--- config.mk ---
export PLATFORM = ihp-sg13g2
export DESIGN_NAME = cv32e40p_sleep_ctrl
export DESIGN_NICKNAME = d
export VERILOG_FILES = /design/src/rtl/cv32e40p_sleep_ctrl.sv
export SDC_FILE = /design/constraint.sdc
export NUM_CORES = 1
export LEC_CHECK = 0
export BUFFER_PORTS_ARGS = -buffer_cell sg13g2_buf_2
export CAP_MARGIN = 20
export CORE_AREA = 22 22 85 88
export DETAILED_ROUTE_END_ITERATION = 10
export DIE_AREA = 0 0 107 110
export PLACE_DENSITY_LB_ADDON = 0.1
export SLEW_MARGIN = 20
export SYNTH_ARGS = -nofsm -noshare
export SYNTH_HDL_FRONTEND = slang
export SYNTH_SLANG_ARGS = --single-unit
export TNS_END_PERCENT = 100
--- constraint.sdc ---
create_clock -name clk_i -period 0.9 [get_ports clk_i]
set_input_delay 0.135 -clock clk_i [delete_from_list [all_inputs] [get_ports clk_i]]
set_output_delay 0.135 -clock clk_i [all_outputs]
set_load 0.02 [all_outputs]
--- src/rtl/cv32e40p_sleep_ctrl.sv ---
// rtl/cv32e40p_sleep_ctrl.sv - core clock-enable controller for WFI sleep and wake
// Gates the core clock only when the core is idle and both OBI buses are quiescent.
module cv32e40p_sleep_ctrl #(
   parameter int OUTST_W    = 2,
   parameter int WAKE_DELAY = 2
) (
   input  logic               clk_i,
   input  logic               rst_i,
   input  logic               fetch_enable_i,
   input  logic               wfi_i,
   input  logic               irq_pending_i,
   input  logic               debug_req_i,
   input  logic               instr_req_i,
   input  logic               instr_gnt_i,
   input  logic               instr_rvalid_i,
   input  logic               data_req_i,
   input  logic               data_gnt_i,
   input  logic               data_rvalid_i,
   output logic               clock_en_o,
   output logic               core_sleep_o,
   output logic               fetch_enable_o,
   output logic [OUTST_W-1:0] instr_outst_o,
   output logic [OUTST_W-1:0] data_outst_o
);

   localparam int WCW = (WAKE_DELAY < 2) ? 1 : $clog2(WAKE_DELAY + 1);
   localparam logic [OUTST_W-1:0] OUTST_MAX = {OUTST_W{1'b1}};

   typedef enum logic [2:0] {
      RESET_WAIT = 3'd0,
      RUN        = 3'd1,
      DRAIN      = 3'd2,
      SLEEP      = 3'd3,
      WAKE       = 3'd4
   } state_t;

   state_t           state;
   state_t           state_nxt;
   logic [WCW-1:0]   wake_cnt;
   logic [WCW-1:0]   wake_cnt_nxt;
   logic             wake;
   logic             idle;

   // Saturating up/down counter step; simultaneous inc/dec holds the value.
   function automatic logic [OUTST_W-1:0] outst_step(
      input logic [OUTST_W-1:0] cnt,
      input logic               inc,
      input logic               dec
   );
      logic [OUTST_W-1:0] res;
      res = cnt;
      if (inc && !dec && cnt != OUTST_MAX)
         res = cnt + 1'b1;
      else if (dec && !inc && cnt != '0)
         res = cnt - 1'b1;
      return res;
   endfunction

   assign wake = irq_pending_i | debug_req_i;
   assign idle = (instr_outst_o == '0) && (data_outst_o == '0) && !instr_req_i && !data_req_i;

   always_comb begin
      state_nxt    = state;
      wake_cnt_nxt = wake_cnt;
      case (state)
         RESET_WAIT: begin
            if (fetch_enable_i)
               state_nxt = RUN;
         end
         RUN: begin
            if (wfi_i && !wake)
               state_nxt = DRAIN;
         end
         DRAIN: begin
            if (wake)
               state_nxt = RUN;
            else if (idle)
               state_nxt = SLEEP;
         end
         SLEEP: begin
            if (wake) begin
               if (WAKE_DELAY == 0) begin
                  state_nxt = RUN;
               end else begin
                  state_nxt    = WAKE;
                  wake_cnt_nxt = WCW'(WAKE_DELAY);
               end
            end
         end
         WAKE: begin
            // Once committed to waking, a dropped wake request does not abort.
            wake_cnt_nxt = wake_cnt - 1'b1;
            if (wake_cnt <= WCW'(1))
               state_nxt = RUN;
         end
         default: state_nxt = RESET_WAIT;
      endcase
   end

   always_ff @(posedge clk_i) begin
      if (rst_i) begin
         state          <= RESET_WAIT;
         wake_cnt       <= '0;
         clock_en_o     <= 1'b0;
         core_sleep_o   <= 1'b0;
         fetch_enable_o <= 1'b0;
         instr_outst_o  <= '0;
         data_outst_o   <= '0;
      end else begin
         state        <= state_nxt;
         wake_cnt     <= wake_cnt_nxt;
         // Outputs decoded from the next state so they line up with the state itself.
         clock_en_o   <= (state_nxt == RUN) || (state_nxt == DRAIN) || (state_nxt == WAKE);
         core_sleep_o <= (state_nxt == SLEEP) || (state_nxt == WAKE);
         if (fetch_enable_i)
            fetch_enable_o <= 1'b1;
         instr_outst_o <= outst_step(instr_outst_o, instr_req_i & instr_gnt_i, instr_rvalid_i);
         data_outst_o  <= outst_step(data_outst_o, data_req_i & data_gnt_i, data_rvalid_i);
      end
   end

endmodule

==> results.yml, run 1 <==
clock_network:
  cts_buffers: 3
  clockBufferDepth: 2
  cts_tree: "done"
  path_clk_slew_ns: 0.07
  cts_root_buf: "buf_2"
  cts_sinks: 12
  clk_latency_ns: 0.17
  htreeDepth: 1
drt:
  ant_nets: 0
  num_vias: 640
  vias_per_cell: 4.78
  wl_per_cell_um: 17.1
  first_pass_iters: 4
  drcViolationCount: 0
  first_iter_violations: 33
  routed_wl_um: 2290
yosys:
  synth_largest_area_cell: "dfrbpq_1"
  syn-cell-area_um2: 1210
  yosys_warnings: 1
  ys_ff_latch: 12
  ys_seq_area_frac: 0.486
  ys_types: 24
  synthTopCellsByArea: "dfrbpq_1 (49%), nor2_1 (7.8%), o21ai_1 (6.0%)"
  syn_inst: 79
  yosysTopAreaCellShare: 0.486
  syn_avg_cell_area_um2: 15.3
die:
  initial_core_util: 0.300
  coreArea_um2: 4040
  die_y_um: 110
  num_rows: 17
  ios: 19
  die_area_um2: 11800
  die_w_um: 107
  tap_cells: 0
setup_path:
  path_depth: 5
  crit_family: "simple AND/OR/NAND/NOR gates"
  path_cells: "or4_1 > nor4_2 > o21ai_1 > and3_1 > or3_1"
  reg2regPathDepth: 5
  cp.arrival_ns: 1.04
  max_stage_delay_ns: 0.21
  cp_slowest_cell: "dfrbpq_2"
  worst-setup-path-type: "flop to flop"
  start_kind: "flop"
  required_ns: 0.96
  critPathBufInv: 0
  cp-end-kind: "flop"
  critical_path.max_fanout: 4
global_routing:
  grt_pass1_wl_um: 3700
  grt_util_all_layers: 0.0288
  grt_pass1_vias: 683
  grt_max_degree: 8
  overflow: 0
  antenna_found_initial: 0
power_and_ir_drop:
  power.internal_w: 0.000877
  p_per_area_nw_per_um2: 630
  p_sw_w: 0.000182
  power_frac_comb: 0.122
  peakVddDrop_v: 0.00344
  switching_share: 0.172
  pwr-share-seq: 0.700
  cellLeakagePower_nw: 151
  clockPowerShare: 0.179
sta:
  finClkSkew_ns: 0.00266
  fin_setup_tns_ns: -0.166
  final.setup.worst_slack_ns: -0.0831
  drv_fanout: 0
  fin_crit_sh: 1.09
  rsz0062_at_grt: "yes"
  slew_headroom: 0.925
  fin_crit_ns: 0.983
  worst_pin_slew_ns: 0.189
  hold_viol_final: 0
  setup_viol: 3
  max_clock_freq_mhz: 1020
  drv_slew: 0
layout:
  drive_gt1_frac: 0.216
  syn_to_final_growth_pct: 39.0
  final_util: 0.416
  fin_nets: 147
  antennaDiodeCount: 0
placement:
  io_buffers: 18
  place_congestion: 0.487
  dp_hpwl_um: 1930
  detailedPlace.worstSlack_ns: -0.104
run_status:
  outcome: "complete, but fails checks"
  failed_checks: "setup timing"
min_path:
  hold_path.class: "input pin to flop"
  whs_path_depth: 2
flow_run:
  cap_violations: 0
==> per-layer routing <==
metal   vias up  GRT usage  wire, um
Metal4        0          0         4
Metal2      254     0.0707      1300
Metal1      384          -         -
Metal5        -          0         0
Metal3        2     0.0468       990
==> flip-flops by register name (all words and copies together), names as in the netlist <==
| signal | cells |
|---|---|
| state | 3 |
| instr_outst_o | 2 |
| data_outst_o | 2 |
| fetch_enable_o | 1 |
| wake_cnt | 2 |
| core_sleep_o | 1 |
| clock_en_o | 1 |
==> cells in the mapped netlist <==
cell type  instances
a22oi_1            4
buf_1              1
tiehi              1
nor4_2             1
o21ai_1            8
nor3_1             4
dfrbpq_1          12
nor2b_1            1
inv_1              4
nor4_1             1
xnor2_1            1
or3_1              1
nor2_1            13
or4_1              1
or2_1              1
and2_1             1
nand2_1            5
and3_1             1
xor2_1             2
a221oi_1           2
nand2b_1           4
a21o_1             1
nand3_1            2
a21oi_1            7
==> area by class of cell <==
class | instances | area (um^2)
clock buffer | 4 | 34.5
multi-input combinational | 61 | 599
inverter | 4 | 21.8
fill | 274 | 2360
sequential | 12 | 591
timing repair buffer | 41 | 348
tie | 12 | 87.1
==> metrics by stage <==
step                total power (W)  cells  area [um^2]  hold slack, ns
global placement           0.000881    130         1630           0.292
finish                      0.00106    134         1680           0.129
floorplan                  0.000819     90         1290           0.203
detailed placement         0.000883    130         1630           0.299
CTS                         0.00107    134         1670           0.127
global route                0.00110    134         1680           0.139
==> final timing paths <==
kind / endpoint / startpoint / slack (ns)
max: clock_en_o / state[0] / -0.08
min: wake_cnt[1] / rst_i / 0.13
max reg2reg: clock_en_o / state[0] / -0.08
min reg2reg: fetch_enable_o / fetch_enable_o / 0.32
==> cells by family after synthesis <==
logic type                Yosys count  share of synthesized area
AOI/OAI and AO/OA                  22                      0.183
xor gates and xnor gates            3                     0.0360
buffers and inverters               5                     0.0240
DFF                                12                      0.486
other                               1                    0.00600
and+or+nand+nor                    36                      0.265
==> power groups by stage <==
stage | logic (W) | registers, W | clock network [W]
5_1_grt | 0.000144 | 0.000740 | 0.000214
3_3_place_gp | 0.000125 | 0.000756 | 0
6_report | 0.000129 | 0.000741 | 0.000189
3_5_place_dp | 0.000127 | 0.000756 | 0
4_1_cts | 0.000127 | 0.000740 | 0.000201
2_1_floorplan | 0.0000530 | 0.000766 | 0
==> repair_timing <==
item	4_1_cts	5_1_grt
resized for setup	0	4
setup buffers	0	0
setup endpoints to repair	3	5
gates cloned	0	0
hold buffers	0	0
pin swaps	1	1
==> cells in the final DEF, fill, tap and decap left out, drive strengths merged <==
cell     n
buf     45
inv      4
and3     1
and2     1
nand3    2
or3      1
or4      1
a21o     1
nand2b   4
xor2     2
o21ai    8
tiehi   12
a21oi    7
nor3     4
dfrbpq  12
a221oi   2
nor2b    1
a22oi    4
xnor2    1
nand2    5
or2      1
nor2    13
nor4     2
Power figures use the tool's default switching activity.
==> run 2, diff against run 1 <==
==> constraint.sdc (replaced) <==
create_clock -name clk_i -period 0.9 [get_ports clk_i]
set_input_delay 0.135 -clock clk_i [delete_from_list [all_inputs] [get_ports clk_i]]
set_output_delay 0.135 -clock clk_i [all_outputs]
set_load 0.05 [all_outputs]
==> results.yml, run 2 (synthesis gave the netlist of run 1 again) <==
run_status:
  outcome: "complete, but fails checks"
  failed_checks: "setup timing"
clock_network:
  htreeDepth: 1
  cts_sinks: 12
  cts_tree: "done"
  clockBufferDepth: 2
  cts_buffers: 3
  hold_buffers: 0
  path_clk_slew_ns: 0.07
  clk_latency_ns: 0.17
  cts_root_buf: "buf_2"
global_routing:
  grt_util_all_layers: 0.0301
  grt_pass1_vias: 700
  grt_max_degree: 8
  grt_pass1_wl_um: 3840
  overflow: 0
  antenna_found_initial: 0
layout:
  antennaDiodeCount: 0
  mostFrequentLayoutCell: "buf_1"
  fin_nets: 150
  finalInstanceArea_um2: 1750
  drive_gt1_frac: 0.265
  register_area_um2: 593
  largest-register: "state"
  layout_common_cells: "buf_1 (24), buf_2 (21), tiehi (12)"
  syn_to_final_growth_pct: 44.7
  largest_reg_flops: 3
  multi_input_area_um2: 637
  fillCellCount: 272
die:
  die_y_um: 110
  ios: 19
  num_rows: 17
  die_w_um: 107
  tap_cells: 0
  initial_core_util: 0.300
  coreArea_um2: 4040
  die_area_um2: 11800
setup_path:
  worst-setup-path-type: "flop to flop"
  crit_family: "simple AND/OR/NAND/NOR gates"
  cp-end-kind: "flop"
  cp_slowest_cell: "dfrbpq_2"
  start_kind: "flop"
  path_cells: "or4_1 > nor4_2 > o21ai_1 > buf_1 > nand2_1 > a21o_1"
  critical_path.max_fanout: 4
  max_stage_delay_ns: 0.21
  cp.arrival_ns: 1.04
  required_ns: 0.95
  critPathBufInv: 1
sta:
  hold_viol_final: 0
  drv_fanout: 0
  rsz0062_at_grt: "yes"
  setup_viol: 5
  drv_slew: 0
  max_clock_freq_mhz: 1010
  fin_crit_ns: 0.990
  finClkSkew_ns: 0.00593
  worst_pin_slew_ns: 0.174
  fin_crit_sh: 1.10
  slew_headroom: 0.931
  final.setup.worst_slack_ns: -0.0895
power_and_ir_drop:
  peakVddDrop_v: 0.00651
  totalPowerFinal_w: 0.00106
  cellLeakagePower_nw: 147
  p_per_area_nw_per_um2: 605
placement:
  post_dp_cell_area_um2: 1630
  place_congestion: 0.479
  dp_hpwl_um: 2000
  io_buffers: 18
drt:
  ant_nets: 0
  first_iter_violations: 27
  wl_per_cell_um: 18.0
  routed_wl_um: 2450
  first_pass_iters: 4
  drcViolationCount: 0
  vias_per_cell: 4.93
  num_vias: 670
flow_run:
  cap_violations: 0
min_path:
  hold_path.class: "input pin to flop"
==> run 2: layer usage <==
layer / wire length [um] / vias up / part of all wire / global-route usage
Metal5: 0 / - / 0 / 0
Metal4: 9 / 0 / 0.0037 / 0
Metal3: 1070 / 6 / 0.44 / 0.0471
Metal2: 1370 / 274 / 0.56 / 0.0764
Metal1: - / 390 / - / -
==> run 2: worst register-to-register path, stage delays in order (launching register included) <==
cell and delay, ns:
dfrbpq_2 0.21, or4_1 0.21, nor4_2 0.10, o21ai_1 0.13
buf_1 0.10, nand2_1 0.04, a21o_1 0.10
==> run 2: what timing repair did <==
action	CTS	global route
pin swaps	1	5
setup endpoints to repair	5	7
setup buffers	0	2
gates resized for setup	5	8
==> run 2: area by class of cell <==
| type | count | area share |
|---|---|---|
| Inverter | 4 | 0.0124 |
| Tie cell | 12 | 0.0497 |
| Timing Repair Buffer | 44 | 0.220 |
| Clock buffer | 3 | 0.0155 |
| Sequential cell | 12 | 0.339 |
| Multi-Input combinational cell | 61 | 0.364 |
==> run 2: path summary, 6_finish.rpt <==
path | from | depth (start not counted) | slack (ns) | to
hold / removal | rst_i | 2 | 0.15 | data_outst_o[0]
hold reg to reg | fetch_enable_o | 2 | 0.32 | fetch_enable_o
setup reg to reg | state[0] | 6 | -0.09 | core_sleep_o
setup / recovery | state[0] | 6 | -0.09 | core_sleep_o
==> run 2: per-stage QoR <==
step | cells | hold slack [ns] | setup WS (ns) | util | TNS, ns
after floorplan | 90 | 0.203 | -0.0716 | - | -0.0716
after global placement | 131 | 0.294 | -0.0792 | 0.402 | -0.175
after detailed placement | 131 | 0.306 | -0.0918 | 0.402 | -0.180
after CTS | 134 | 0.149 | -0.0841 | 0.415 | -0.157
after global routing | 136 | 0.144 | -0.177 | 0.433 | -0.655
final | 136 | 0.152 | -0.0895 | 0.433 | -0.229
==> run 2: power breakdown <==
part	internal [W]	total [W]	switching [W]
Sequential	0.000737	0.000743	0.00000532
Combinational	0.0000655	0.000147	0.0000813
Clock	0.0000668	0.000170	0.000103
